### config.mk
export PLATFORM = ihp-sg13g2
export DESIGN_NAME = writeback
export DESIGN_NICKNAME = d
export VERILOG_FILES = /design/src/rtl/writeback_pkg.sv /design/src/rtl/writeback_counters.sv /design/src/rtl/writeback.sv
export SDC_FILE = /design/constraint.sdc
export NUM_CORES = 1
export LEC_CHECK = 0
export BUFFER_PORTS_ARGS = -buffer_cell sg13g2_buf_2
export CAP_MARGIN = 5
export CORE_ASPECT_RATIO = 0.7
export CORE_MARGIN = 18
export CORE_UTILIZATION = 42
export DETAILED_ROUTE_END_ITERATION = 8
export GPL_TIMING_DRIVEN = 0
export PLACE_DENSITY_LB_ADDON = 0.25
export SYNTH_ARGS = -nofsm -noshare
export SYNTH_HDL_FRONTEND = slang
export SYNTH_HIERARCHICAL = 1
export SYNTH_SLANG_ARGS = --single-unit
### constraint.sdc
create_clock -name clk -period 4.55 [get_ports clk]
set_input_delay 0 -clock clk [delete_from_list [all_inputs] [get_ports clk]]
set_output_delay 0 -clock clk [all_outputs]
set_load 0.05 [all_outputs]
### src/rtl/writeback_pkg.sv
// rtl/writeback_pkg.sv - shared encodings, cause codes and FSM state type for the writeback stage
package writeback_pkg;

    // rd write-back source select
    localparam logic [1:0] WS_ALU     = 2'd0;
    localparam logic [1:0] WS_LOAD    = 2'd1;
    localparam logic [1:0] WS_CSR     = 2'd2;
    localparam logic [1:0] WS_NEXT_PC = 2'd3;

    // synchronous exception cause codes (mcause, interrupt bit clear)
    localparam logic [3:0] CAUSE_FETCH_MISALIGNED = 4'd0;
    localparam logic [3:0] CAUSE_ILLEGAL_INSTR    = 4'd2;
    localparam logic [3:0] CAUSE_BREAKPOINT       = 4'd3;
    localparam logic [3:0] CAUSE_LOAD_MISALIGNED  = 4'd4;
    localparam logic [3:0] CAUSE_STORE_MISALIGNED = 4'd6;
    localparam logic [3:0] CAUSE_ECALL_M          = 4'd11;

    typedef enum logic {
        ST_RUN  = 1'b0,
        ST_WAIT = 1'b1
    } wb_state_t;

    // rd value mux shared by the stage and anything that wants to predict it
    function automatic logic [31:0] select_rd_data(
        input logic [1:0]  sel,
        input logic [31:0] alu,
        input logic [31:0] load,
        input logic [31:0] csr,
        input logic [31:0] npc
    );
        logic [31:0] result;
        unique case (sel)
            WS_ALU:     result = alu;
            WS_LOAD:    result = load;
            WS_CSR:     result = csr;
            default:    result = npc;
        endcase
        return result;
    endfunction

endpackage

### src/rtl/writeback_counters.sv
// rtl/writeback_counters.sv - 64-bit cycle and retired-instruction counters (used with WRITEBACK_COUNTERS_EN)
module writeback_counters (
    input  logic        clk,
    input  logic        reset,
    input  logic        retired,
    output logic [63:0] cycle_count,
    output logic [63:0] instret_count
);

    // free-running cycle counter and retire counter, both wrap naturally
    always_ff @(posedge clk or posedge reset) begin
        if (reset) begin
            cycle_count   <= 64'd0;
            instret_count <= 64'd0;
        end else begin
            cycle_count <= cycle_count + 64'd1;
            if (retired) begin
                instret_count <= instret_count + 64'd1;
            end
        end
    end

endmodule

### src/rtl/writeback.sv
// rtl/writeback.sv - retire stage: rd/CSR write ports, trap/mret/wfi redirect; optional counters via WRITEBACK_COUNTERS_EN
module writeback
    import writeback_pkg::*;
#(
    parameter logic [31:0] RESET_VECTOR = 32'h0000_0000
) (
    input  logic        clk,
    input  logic        reset,
    input  logic [31:0] pc_in,
    input  logic [31:0] next_pc_in,
    input  logic [31:0] alu_data_in,
    input  logic [31:0] csr_data_in,
    input  logic [31:0] load_data_in,
    input  logic [1:0]  write_select_in,
    input  logic [4:0]  rd_address_in,
    input  logic [11:0] csr_address_in,
    input  logic        csr_write_in,
    input  logic        mret_in,
    input  logic        wfi_in,
    input  logic        valid_in,
    input  logic        exception_in,
    input  logic [3:0]  ecause_in,
    input  logic        interrupt_pending,
    input  logic        interrupt_enable,
    input  logic [3:0]  interrupt_cause,
    input  logic [31:0] mtvec,
    input  logic [31:0] mepc,
    output logic        reg_write,
    output logic [4:0]  reg_address,
    output logic [31:0] reg_data,
    output logic        csr_write,
    output logic [11:0] csr_address,
    output logic [31:0] csr_data,
    output logic        trap,
    output logic [31:0] trap_cause,
    output logic [31:0] trap_pc,
    output logic        mret_taken,
    output logic        redirect,
    output logic [31:0] redirect_address,
    output logic        flush,
    output logic        stall_request,
    output logic        retired
`ifdef WRITEBACK_COUNTERS_EN
    ,
    output logic [63:0] cycle_count,
    output logic [63:0] instret_count
`endif
);

    wb_state_t   state;
    wb_state_t   next_state;
    logic [31:0] wake_pc;
    logic        wfi_enter;
    logic [31:0] mtvec_base;

    assign mtvec_base = {mtvec[31:2], 2'b00};

    // retire / trap resolution; everything here is zero-latency from the inputs and state
    always_comb begin
        reg_write        = 1'b0;
        reg_address      = 5'd0;
        reg_data         = 32'd0;
        csr_write        = 1'b0;
        csr_address      = 12'd0;
        csr_data         = 32'd0;
        trap             = 1'b0;
        trap_cause       = 32'd0;
        trap_pc          = 32'd0;
        mret_taken       = 1'b0;
        redirect         = 1'b0;
        redirect_address = 32'd0;
        flush            = 1'b0;
        stall_request    = 1'b0;
        retired          = 1'b0;
        next_state       = state;
        wfi_enter        = 1'b0;

        if (reset) begin
            redirect_address = RESET_VECTOR;
            next_state       = ST_RUN;
        end else begin
            case (state)
                ST_RUN: begin
                    if (valid_in) begin
                        if (exception_in) begin
                            trap             = 1'b1;
                            trap_cause       = {28'd0, ecause_in};
                            trap_pc          = pc_in;
                            redirect         = 1'b1;
                            redirect_address = mtvec_base;
                            flush            = 1'b1;
                        end else if (interrupt_pending && interrupt_enable) begin
                            // interrupt is taken in front of this instruction, which does not retire
                            trap             = 1'b1;
                            trap_cause       = {1'b1, 27'd0, interrupt_cause};
                            trap_pc          = pc_in;
                            redirect         = 1'b1;
                            redirect_address = mtvec_base;
                            flush            = 1'b1;
                        end else begin
                            retired     = 1'b1;
                            reg_write   = (rd_address_in != 5'd0);
                            reg_address = rd_address_in;
                            reg_data    = select_rd_data(write_select_in, alu_data_in,
                                                         load_data_in, csr_data_in, next_pc_in);
                            csr_write   = csr_write_in;
                            csr_address = csr_address_in;
                            csr_data    = alu_data_in;
                            if (mret_in) begin
                                mret_taken       = 1'b1;
                                redirect         = 1'b1;
                                redirect_address = mepc;
                                flush            = 1'b1;
                            end else if (wfi_in) begin
                                flush      = 1'b1;
                                next_state = ST_WAIT;
                                wfi_enter  = 1'b1;
                            end
                        end
                    end
                end
                ST_WAIT: begin
                    stall_request = 1'b1;
                    if (interrupt_pending) begin
                        next_state = ST_RUN;
                        flush      = 1'b1;
                        redirect   = 1'b1;
                        if (interrupt_enable) begin
                            trap             = 1'b1;
                            trap_cause       = {1'b1, 27'd0, interrupt_cause};
                            trap_pc          = wake_pc;
                            redirect_address = mtvec_base;
                        end else begin
                            redirect_address = wake_pc;
                        end
                    end
                end
                default: begin
                    next_state = ST_RUN;
                end
            endcase
        end
    end

    // run/wait state and the resume address captured when a wfi retires
    always_ff @(posedge clk or posedge reset) begin
        if (reset) begin
            state   <= ST_RUN;
            wake_pc <= 32'd0;
        end else begin
            state <= next_state;
            if (wfi_enter) begin
                wake_pc <= next_pc_in;
            end
        end
    end

`ifdef WRITEBACK_COUNTERS_EN
    writeback_counters u_counters (
        .clk           (clk),
        .reset         (reset),
        .retired       (retired),
        .cycle_count   (cycle_count),
        .instret_count (instret_count)
    );
`endif

endmodule
Word level (Yosys, flattened, before mapping). Cells that the tools add are included.

Bits in registers: 33. Bits of input ports: 260. Logic and storage cells: 103. Output and inout bits: 185.

Eq/ne operators: 2. Bitwise logic cells: 1. Reduce and logical (&&, ||, !) cells: 3. Multiplexer cells: 95.

Operator list (number): $mux W32 (29); $pmux W32 S2 (3); $pmux W32 S3 (1); $mux W12 (5); $mux W1 (48); $mux W5 (5); $pmux W1 S2 (4); $reduce_bool A5 Y1 (1); $eq A2 B1 Y1 const B (1); $eq A2 B2 Y1 const B (1); $logic_not A2 Y1 (1); $logic_and A1 B1 Y1 (1); $not A1 Y1 (1).

Logic depth before layout (Yosys ltp). Gate-level depths: netlist (run 1).

Depth after elaboration: 7. Depth in mapped cells: 9. Depth with buffers taken out: 6.

Worst setup path before layout (run 1). OpenSTA, ideal clock, no wires.

Path type: input-to-output. Start: input port reset. End: output port redirect_address[21]. Path buffers: 3. Arrival time: 1629 ps. Data required time: 4550 ps. Stages: 9. Slack: 2921 ps. Cells stage by stage: buf_4 inv_1 nand2_1 inv_1 and2_1 buf_4 buf_2 a22oi_1 o21ai_1.

Word-level cells in the longest chain between the ends: 1.

RTL lines: from (decl) (line writeback.sv:8) `input logic reset,`; $mux W32 (line writeback.sv:78) `if (reset) begin`; to (decl) (line writeback.sv:39) `output logic [31:0] redirect_address,`.

Every way passes these cells.

Final worst setup path (run 1).
Start: register state. End: output port reg_data[8].

Word-level cells in the longest chain between the ends: 2.

RTL lines: from (decl) (line writeback.sv:50) `wb_state_t state;`; from (signal assigned) (line writeback.sv:151) `state <= next_state;`; $mux W32 (line writeback.sv:82) `case (state)`; $mux W32 (line writeback.sv:78); to (decl) (line writeback.sv:30) `output logic [31:0] reg_data,`.

Every way passes these cells.

==> results.sh, run 1 <==
export IMPL_ys_warn_count=3
export IMPL_whs_ps=31.6
export IMPL_grt_pass1_vias=5537
export IMPL_final_core_util=0.702
export IMPL_cts_post_setup_buffers_inserted=0
export IMPL_final_cells=964
export IMPL_synth_compound_area_frac=0.159
export IMPL_critPathMaxStageDelay_ps=250
export IMPL_layout_min_cycle_time_ps=2060
export IMPL_synth_xor_area_share=0
export IMPL_synth_common_cells="and2_1, a22oi_1, buf_1"
export IMPL_hold_violations=0
export IMPL_synth_area_leaders="dfrbpq_1, mux4_1, and2_1"
export IMPL_core_area_sq_mm=0.0162
export IMPL_die_w_um=189
export IMPL_end_kind="output pin"
export IMPL_cp_required_ps=4550
export IMPL_cap_violations=0
export IMPL_finalCritPeriodShare=0.453
export IMPL_relSlewSlack=0.843
export IMPL_drtIter0Drc=453
export IMPL_worstHoldStart="next_pc_in[6]"
export IMPL_root_buffer="buf_8"
export IMPL_num_io_pins=445
export IMPL_rrSetupSlack_ps=2960
export IMPL_via_per_inst=5.70
export IMPL_die_area_sq_mm=0.0272
export IMPL_grt_pass1_wl_um=46400
export IMPL_synth_comb_area_leader="multiplexers"
export IMPL_slew_violations=0
export IMPL_fin_area_sq_mm=0.0114
export IMPL_cts_hold_buf=0
export IMPL_vias=5493
export IMPL_place_area_sq_mm=0.0111
export IMPL_initial_core_util=0.427
export IMPL_cpMostUsedCell="buf_1"
export IMPL_muxShareOfSynthArea=0.266
export IMPL_powerDensity_mw_per_mm2=100
export IMPL_rsz0062_at_grt="false"
export IMPL_synth_area_leader_cell="dfrbpq_1"
export IMPL_htree_levels=3
export IMPL_dp_cells=947
export IMPL_postSynthCellCount=470
export IMPL_first_pass_iters=5
export IMPL_path_cells="buf_8, buf_1, nor2b_2, and2_2, and2_1, buf_2, buf_8, buf_1, buf_4, buf_1, and2_1, buf_2"
export IMPL_worstSetupStartpointType="flop"
export IMPL_worstHoldPathCells=2
export IMPL_synth_simple_area_share=0.189
export IMPL_routed_wl_um=33800
export IMPL_fmax_ghz=0.486
export IMPL_port_buffers=409
export IMPL_r2r_start="state$_DFF_PP0_"
export IMPL_ys_types=29
export IMPL_finalNetCount=1219
export IMPL_cts_buffers=9
export IMPL_die_y_um=143
export IMPL_syn_area_per_cell_sq_um=14.7
export IMPL_min_path_type="in2reg"
export IMPL_tns_ps=0
export IMPL_drc_errors=0
export IMPL_netlist_area_sq_mm=0.00692
export IMPL_crit_path_top_delay_cell="buf_1"
export IMPL_tightestPinTransition_ps=394
export IMPL_ys_flop_type="dfrbpq_1"
export IMPL_rr_endpoint="wake_pc[20]$_DFFE_PP0P_"
export IMPL_grt_ovfl_total=0
export IMPL_clock_sinks=33
export IMPL_rows=28
export IMPL_clk_latency_ps=170
export IMPL_wl_per_cell_um=35.1
export IMPL_gp_congestion=0.705
export IMPL_p_leak_nw=397
export IMPL_synth_most_common_cell="and2_1"
export IMPL_worstSetupPathType="reg2out"
export IMPL_ys_seq_elements=33
export IMPL_min_to="wake_pc[6]$_DFFE_PP0P_"
export IMPL_cp_max_fo=8
export IMPL_grt_max_degree=11
export IMPL_area_growth_syn_to_layout_pct=64.5
export IMPL_ys_seq_area_frac=0.234
export IMPL_cts_max_path_buffers=2
export IMPL_r2r_cells=9
export IMPL_antenna_left=0
export IMPL_drive_above_1_share=0.471
export IMPL_cts_tree="done"
export IMPL_drv_fanout=0
export IMPL_postCtsResizedCells=0
export IMPL_skew_ps=3.28
export IMPL_grt_util_all_layers=0.159
export IMPL_hpwl_um=30300
export IMPL_grt_antenna_before_repair=0
export IMPL_outcome="finished, final reports clean"
export IMPL_tap_cells=0
export IMPL_synth_top_area_share=0.234
export IMPL_clk_pin_slew_ps=30
export IMPL_ir_worst_vdd_uv=2860
export IMPL_cp_arrival_ps=2060
export IMPL_setup_viol=0
export IMPL_diodes=0
[state kept, by name, indices dropped and copies added, names as in the netlist]
signal and count:
state 1, wake_pc 32
[worst max-delay path, delay by kind of cell, from the launching register on]
| kind | cells | cell delay [ps] |
|---|---|---|
| buffers and inverters | 8 | 1150 |
| and+or+nand+nor | 4 | 570 |
| DFF | 1 | 190 |
[worst max-delay path by stage]
| stage | startpoint | endpoint | cells after the start |
|---|---|---|---|
| 4_1_cts | state$_DFF_PP0_ | reg_data[16] | 12 |
| 6_report | state$_DFF_PP0_ | reg_data[8] | 12 |
| 5_1_grt | state$_DFF_PP0_ | reg_data[16] | 12 |
| 3_5_place_dp | reset | reg_data[16] | 13 |
| 3_3_place_gp | reset | reg_data[16] | 9 |
| 2_1_floorplan | reset | redirect_address[21] | 9 |
[stage by stage]
stage          total power [mW]  setup slack (ps)
5_1_grt                    1.18              2310
6_report                   1.14              2490
4_1_cts                    1.14              2500
3_3_place_gp              0.880              2770
2_1_floorplan             0.735              2920
3_5_place_dp              0.897              2530
[layer usage]
layer   wire [um]  share of wire  vias up  track usage
Metal2      16800           0.50     2533        0.404
Metal1          -              -     2644            -
Metal3      15100           0.45      308        0.249
Metal5         18        0.00053        -            0
Metal4       1910          0.056        8      0.00725
[cell families after synthesis]
logic type             Yosys count
AOI/OAI and AO/OA              107
buffers and inverters          111
DFF                             33
muxes                           66
other                            1
and+or+nand+nor                152
[where the power goes]
group	switching (mW)	internal (mW)
registers	0.0401	0.478
clock network	0.0916	0.150
logic	0.206	0.176
total	0.337	0.804
[placed cells by master (no fill, tap or decap), types with 12 or more instances in the layout]
cell	instances
dfrbpq_1	33
buf_8	15
buf_1	84
a22oi_1	64
buf_2	423
tielo	27
inv_1	44
and2_1	90
mux2_1	34
nand2_1	12
nor2_1	37
o21ai_1	34
mux4_1	32
[cell type report]
type | count | area [sq um]
plain buffers | 74 | 847
clock buffers | 9 | 212
clock inverters | 7 | 38.1
fillers | 822 | 4830
inverters | 37 | 201
multi-input cells | 325 | 4240
flip-flops and latches | 33 | 1620
tie cells | 27 | 196
repair buffers | 452 | 4020
No activity file was read; power rests on OpenSTA's default activity.
==> run 2: changes to the inputs <==
--- a/config.mk
+++ b/config.mk
@@ -5,11 +5,12 @@
 export SDC_FILE = /design/constraint.sdc
 export NUM_CORES = 1
 export LEC_CHECK = 0
+export ABC_AREA = 1
 export BUFFER_PORTS_ARGS = -buffer_cell sg13g2_buf_2
 export CAP_MARGIN = 5
 export CORE_ASPECT_RATIO = 0.7
 export CORE_MARGIN = 18
-export CORE_UTILIZATION = 42
+export CORE_UTILIZATION = 37
 export DETAILED_ROUTE_END_ITERATION = 8
 export GPL_TIMING_DRIVEN = 0
 export PLACE_DENSITY_LB_ADDON = 0.25
==> constraint.sdc (replaced) <==
create_clock -name clk -period 1.85 [get_ports clk]
set_input_delay 0 -clock clk [delete_from_list [all_inputs] [get_ports clk]]
set_output_delay 0 -clock clk [all_outputs]
set_load 0.05 [all_outputs]
==> results.sh, run 2 <==
export IMPL_outcome="finished, final reports clean"
export IMPL_port_buffers=413
export IMPL_final_common_cell="buf_2"
export IMPL_relSlewSlack=0.893
export IMPL_num_io_pins=445
export IMPL_grt_pass1_wl_um=51500
export IMPL_min_path_type="in2reg"
export IMPL_cts_tree="done"
export IMPL_syn_area_per_cell_sq_um=10.2
export IMPL_htree_levels=3
export IMPL_finalNetCount=1529
export IMPL_p_leak_nw=554
export IMPL_netlist_area_sq_mm=0.00769
export IMPL_cap_violations=0
export IMPL_layout_min_cycle_time_ps=1570
export IMPL_ys_seq_area_frac=0.210
export IMPL_cp_max_fo=8
export IMPL_fill_cells=1254
export IMPL_die_y_um=157
export IMPL_ys_seq_elements=33
export IMPL_root_buffer="buf_8"
export IMPL_seq_area_sq_mm=0.00162
export IMPL_core_area_sq_mm=0.0201
export IMPL_clk_latency_ps=170
export IMPL_hold_violations=0
export IMPL_tightestPinTransition_ps=268
export IMPL_reg_top3="wake_pc x32, state x1"
export IMPL_synth_most_common_cell="nand2_1"
export IMPL_cpLargestDelayFamily="buffers and inverters"
export IMPL_critPathMaxStageDelay_ps=220
export IMPL_first_pass_iters=5
export IMPL_end_kind="output pin"
export IMPL_whs_ps=15.6
export IMPL_largest_register_ff_count=32
export IMPL_area_growth_syn_to_layout_pct=60.3
export IMPL_powerDensity_mw_per_mm2=226
export IMPL_ys_types=23
export IMPL_cts_max_path_buffers=2
export IMPL_grt_pass1_vias=6972
export IMPL_grt_antenna_before_repair=0
export IMPL_rsz0062_at_grt="false"
export IMPL_gp_congestion=0.625
export IMPL_clk_pin_slew_ps=30
export IMPL_routed_wl_um=36300
export IMPL_vias=6699
export IMPL_clock_sinks=33
export IMPL_finalCritPeriodShare=0.850
export IMPL_diodes=0
export IMPL_synth_area_leaders="nand2_1, dfrbpq_1, a21oi_1"
export IMPL_ir_worst_vdd_uv=3280
export IMPL_cp_num_buf_inv=5
export IMPL_antenna_left=0
export IMPL_grt_ovfl_total=0
export IMPL_synth_area_leader_cell="nand2_1"
export IMPL_grt_util_all_layers=0.141
export IMPL_postSynthCellCount=757
export IMPL_hpwl_um=32700
export IMPL_synth_common_cells="nand2_1, a21oi_1, a22oi_1"
export IMPL_drv_fanout=0
export IMPL_top_register="wake_pc"
export IMPL_synth_top_area_share=0.220
export IMPL_cp_required_ps=1850
export IMPL_mostFrequentLayoutCells="buf_2, nand2_1, buf_1"
export IMPL_initial_core_util=0.382
export IMPL_cts_buffers=9
export IMPL_grt_max_degree=9
export IMPL_ys_flop_type="dfrbpq_1"
export IMPL_crit_path_top_delay_cell="dfrbpq_1"
export IMPL_slew_violations=0
export IMPL_ys_warn_count=3
export IMPL_cp_arrival_ps=1570
export IMPL_rows=31
export IMPL_worstSetupPathType="reg2out"
export IMPL_via_per_inst=5.26
export IMPL_drc_errors=0
export IMPL_tns_ps=0
export IMPL_drive_above_1_share=0.363
export IMPL_tap_cells=0
export IMPL_die_w_um=208
export IMPL_die_area_sq_mm=0.0326
export IMPL_multi_input_area_sq_mm=0.00497
export IMPL_fmax_ghz=0.636
export IMPL_wl_per_cell_um=28.5
export IMPL_drtIter0Drc=278
export IMPL_setup_viol=0
export IMPL_path_cells="nor2_2, nand2_2, nor2_2, buf_4, buf_2, buf_8, buf_1, nand2_1, o21ai_1, buf_2"
export IMPL_worstSetupStartpointType="flop"
export IMPL_skew_ps=1.57
## run 2: worst register-to-register path: cells and delay by family (launching register included)
family | cells | stage delay [ps]
flip-flops | 1 | 220
AO/OA/AOI/OAI | 1 | 120
buffers and inverters | 5 | 630
AND/OR/NAND/NOR | 3 | 330
## run 2: final timing paths
path	startpoint	to	slack, ps	depth (start not counted)
max	state$_DFF_PP0_	redirect_address[1]	280	10
max reg2reg	state$_DFF_PP0_	wake_pc[4]$_DFFE_PP0P_	410	9
min	next_pc_in[21]	wake_pc[21]$_DFFE_PP0P_	20	3
min reg2reg	wake_pc[31]$_DFFE_PP0P_	wake_pc[31]$_DFFE_PP0P_	310	2
min in group asynchronous	reset	wake_pc[20]$_DFFE_PP0P_	500	5
max in group asynchronous	reset	wake_pc[12]$_DFFE_PP0P_	1000	6
## run 2: metal layers
metal / global-route usage / routed length, um / vias to the layer above
Metal1: - / - / 3481
Metal2: 0.312 / 17300 / 3071
Metal3: 0.256 / 18100 / 142
Metal4: 0 / 815 / 5
Metal5: 0 / 60 / -
## run 2: area by class of cell
cell class | instances | area share
buffer | 86 | 0.0662
clock buffer | 9 | 0.0172
clock inverter | 7 | 0.00309
inverter | 49 | 0.0228
multi-input combinational | 588 | 0.403
sequential | 33 | 0.131
tie | 27 | 0.0159
timing repair buffer | 475 | 0.340
## run 2: where the power goes
part           switching [mW]  total, mW  internal, mW
Sequential             0.0809       1.23          1.14
Clock                   0.216      0.585         0.368
Combinational           0.603      0.981         0.378
Total                   0.901       2.79          1.89
## run 2: cells by family after synthesis
family | Yosys count | share of synthesized area
simple gates | 401 | 0.410
compound gates | 187 | 0.237
buf+inv | 135 | 0.143
flops | 33 | 0.210
other cells | 1 | 0.000944
## run 2: stage by stage
stage	power, mW	cell area [sq um]	cells	worst slack (ps)	util
floorplan	1.76	7880	783	554	-
global placement	2.15	11600	1196	405	0.577
detailed placement	2.20	12100	1258	142	0.600
CTS	2.78	12300	1274	131	0.612
global route	2.91	12300	1274	93.1	0.612
finish	2.79	12300	1274	277	0.612
## run 2: repair_timing
| action | CTS | global route |
|---|---|---|
| setup buffers | 0 | 0 |
| resized for setup | 0 | 1 |
| endpoints found under the setup margin | 0 | 1 |
| hold buffers | 0 | 0 |
==> run 3: changes to the inputs <==
--- a/config.mk
+++ b/config.mk
@@ -8,9 +8,11 @@
 export ABC_AREA = 1
 export BUFFER_PORTS_ARGS = -buffer_cell sg13g2_buf_2
 export CAP_MARGIN = 5
+export CELL_PAD_IN_SITES_DETAIL_PLACEMENT = 1
+export CELL_PAD_IN_SITES_GLOBAL_PLACEMENT = 1
 export CORE_ASPECT_RATIO = 0.7
 export CORE_MARGIN = 18
-export CORE_UTILIZATION = 37
+export CORE_UTILIZATION = 24
 export DETAILED_ROUTE_END_ITERATION = 8
 export GPL_TIMING_DRIVEN = 0
 export PLACE_DENSITY_LB_ADDON = 0.25
==> results.sh, run 3 (same netlist as run 2, synthesis figures left out) <==
export IMPL_outcome="finished, final reports clean"
export IMPL_diodes=0
export IMPL_finalCritPeriodShare=0.893
export IMPL_skew_ps=1.61
export IMPL_finalNetCount=1532
export IMPL_initial_core_util=0.244
export IMPL_grt_pass1_vias=7340
export IMPL_area_growth_syn_to_layout_pct=60.9
export IMPL_relSlewSlack=0.867
export IMPL_swShare=0.329
export IMPL_grt_util_all_layers=0.113
export IMPL_cpLargestDelayFamily="buffers and inverters"
export IMPL_drc_errors=0
export IMPL_cts_max_path_buffers=2
export IMPL_worstSetupStartpointType="input port"
export IMPL_final_common_cell="buf_2"
export IMPL_antenna_left=0
export IMPL_mostFrequentLayoutCells="buf_2, nand2_1, buf_1"
export IMPL_die_y_um=186
export IMPL_tns_ps=0
export IMPL_drtIter0Drc=228
export IMPL_p_leak_nw=1120
export IMPL_min_path_type="in2reg"
export IMPL_port_buffers=413
export IMPL_hold_violations=0
export IMPL_vias=6611
export IMPL_slew_violations=0
export IMPL_cp_max_fo=8
export IMPL_fmax_ghz=0.605
export IMPL_cp_required_ps=1850
export IMPL_cap_violations=0
export IMPL_gp_congestion=0.591
export IMPL_crit_path_top_delay_cell="buf_1"
export IMPL_rows=39
export IMPL_p_clk_frac=0.212
export IMPL_cp_num_buf_inv=9
export IMPL_via_per_inst=5.18
export IMPL_die_area_sq_mm=0.0464
export IMPL_reg_top3="wake_pc x32, state x1"
export IMPL_clk_pin_slew_ps=30
export IMPL_internal_power_mw=1.89
export IMPL_end_kind="output pin"
export IMPL_grt_ovfl_total=0
export IMPL_pwr_share_seq=0.434
export IMPL_multi_input_area_sq_mm=0.00497
export IMPL_wl_per_cell_um=32.5
export IMPL_cp_arrival_ps=1650
export IMPL_tightestPinTransition_ps=332
export IMPL_dp_cells=1258
export IMPL_num_io_pins=445
export IMPL_seq_area_sq_mm=0.00162
export IMPL_clock_sinks=33
export IMPL_clk_latency_ps=170
export IMPL_grt_antenna_before_repair=0
export IMPL_first_pass_iters=4
export IMPL_worstSetupPathType="in2out"
export IMPL_die_w_um=250
export IMPL_cts_tree="done"
export IMPL_final_cells=1277
export IMPL_power_frac_comb=0.354
export IMPL_htree_levels=3
export IMPL_largest_register_ff_count=32
export IMPL_drv_fanout=0
export IMPL_top_register="wake_pc"
export IMPL_root_buffer="buf_8"
export IMPL_fill_cells=2621
export IMPL_core_area_sq_mm=0.0315
export IMPL_layout_min_cycle_time_ps=1650
export IMPL_cpMostUsedCell="buf_1"
export IMPL_tap_cells=0
export IMPL_powerDensity_mw_per_mm2=228
export IMPL_ir_worst_vdd_uv=2600
export IMPL_critPathMaxStageDelay_ps=270
export IMPL_cts_buffers=9
export IMPL_p_sw_mw=0.929
export IMPL_setup_viol=0
export IMPL_routed_wl_um=41500
export IMPL_rsz0062_at_grt="false"
export IMPL_drive_above_1_share=0.363
export IMPL_grt_pass1_wl_um=58100
export IMPL_path_cells="buf_4, buf_1, inv_8, buf_1, buf_1, buf_1, buf_1, buf_1, nand2_1, nand2_1, buf_2"
export IMPL_grt_max_degree=9
export IMPL_hpwl_um=37600
==> run 3: cell count changes in the layout (fill, tap and decap cells not counted) <==
cell,delta
dlygate4sd3_1,+3
==> run 3: final timing paths <==
| check | startpoint | endpoint | slack, ps | cells after the start |
|---|---|---|---|---|
| setup / recovery | reset | redirect_address[23] | 200 | 11 |
| hold / removal | next_pc_in[4] | wake_pc[4]$_DFFE_PP0P_ | 10 | 3 |
| setup reg to reg | state$_DFF_PP0_ | wake_pc[7]$_DFFE_PP0P_ | 280 | 9 |
| hold reg to reg | wake_pc[0]$_DFFE_PP0P_ | wake_pc[0]$_DFFE_PP0P_ | 310 | 2 |
| max in group asynchronous | reset | wake_pc[23]$_DFFE_PP0P_ | 450 | 8 |
| min in group asynchronous | reset | wake_pc[9]$_DFFE_PP0P_ | 610 | 5 |
==> run 3: tightest hold or removal path: cells and delay by family <==
| family | cells | cell delay [ps] |
|---|---|---|
| compound gates | 1 | 50 |
| buf+inv | 2 | 90 |
==> run 3: metal layers <==
layer / wire [um] / GRT usage / up-vias
Metal5: 55 / 0 / -
Metal4: 383 / 0 / 2
Metal3: 19800 / 0.201 / 54
Metal2: 21300 / 0.258 / 3075
Metal1: - / - / 3480
==> run 3: power by group through the flow <==
| stage | Clock, mW | Combinational, mW | Sequential [mW] |
|---|---|---|---|
| 2_1_floorplan | 0 | 0.568 | 1.19 |
| 3_3_place_gp | 0 | 0.946 | 1.23 |
| 3_5_place_dp | 0 | 0.992 | 1.24 |
| 4_1_cts | 0.611 | 0.999 | 1.23 |
| 5_1_grt | 0.649 | 1.08 | 1.24 |
| 6_report | 0.599 | 0.998 | 1.23 |
==> run 3: repair_timing <==
action / 4_1_cts / 5_1_grt
hold endpoints to repair: 3 / 0
setup endpoints to repair: 0 / 15
gates resized for setup: 0 / 1
hold buffers: 3 / 0
setup buffers: 0 / 0
==> run 3: area by class of cell <==
class / count / area share
plain buffers: 86 / 0.0660
clock buffers: 9 / 0.0171
clock inverters: 7 / 0.00308
inverters: 49 / 0.0227
multi-input cells: 588 / 0.402
flip-flops and latches: 33 / 0.131
tie cells: 27 / 0.0158
repair buffers: 478 / 0.343
==> run 3: through the flow <==
step	instance area (sq um)	hold WS, ps	setup slack (ps)	total power, mW	utilization
finish	12400	11.7	198	2.82	0.393
global route	12400	2.34	26.1	2.97	0.393
CTS	12400	2.52	38.5	2.84	0.393
detailed placement	12100	188	47.5	2.23	0.384
global placement	11600	182	291	2.18	0.369
floorplan	7880	82.2	554	1.76	-
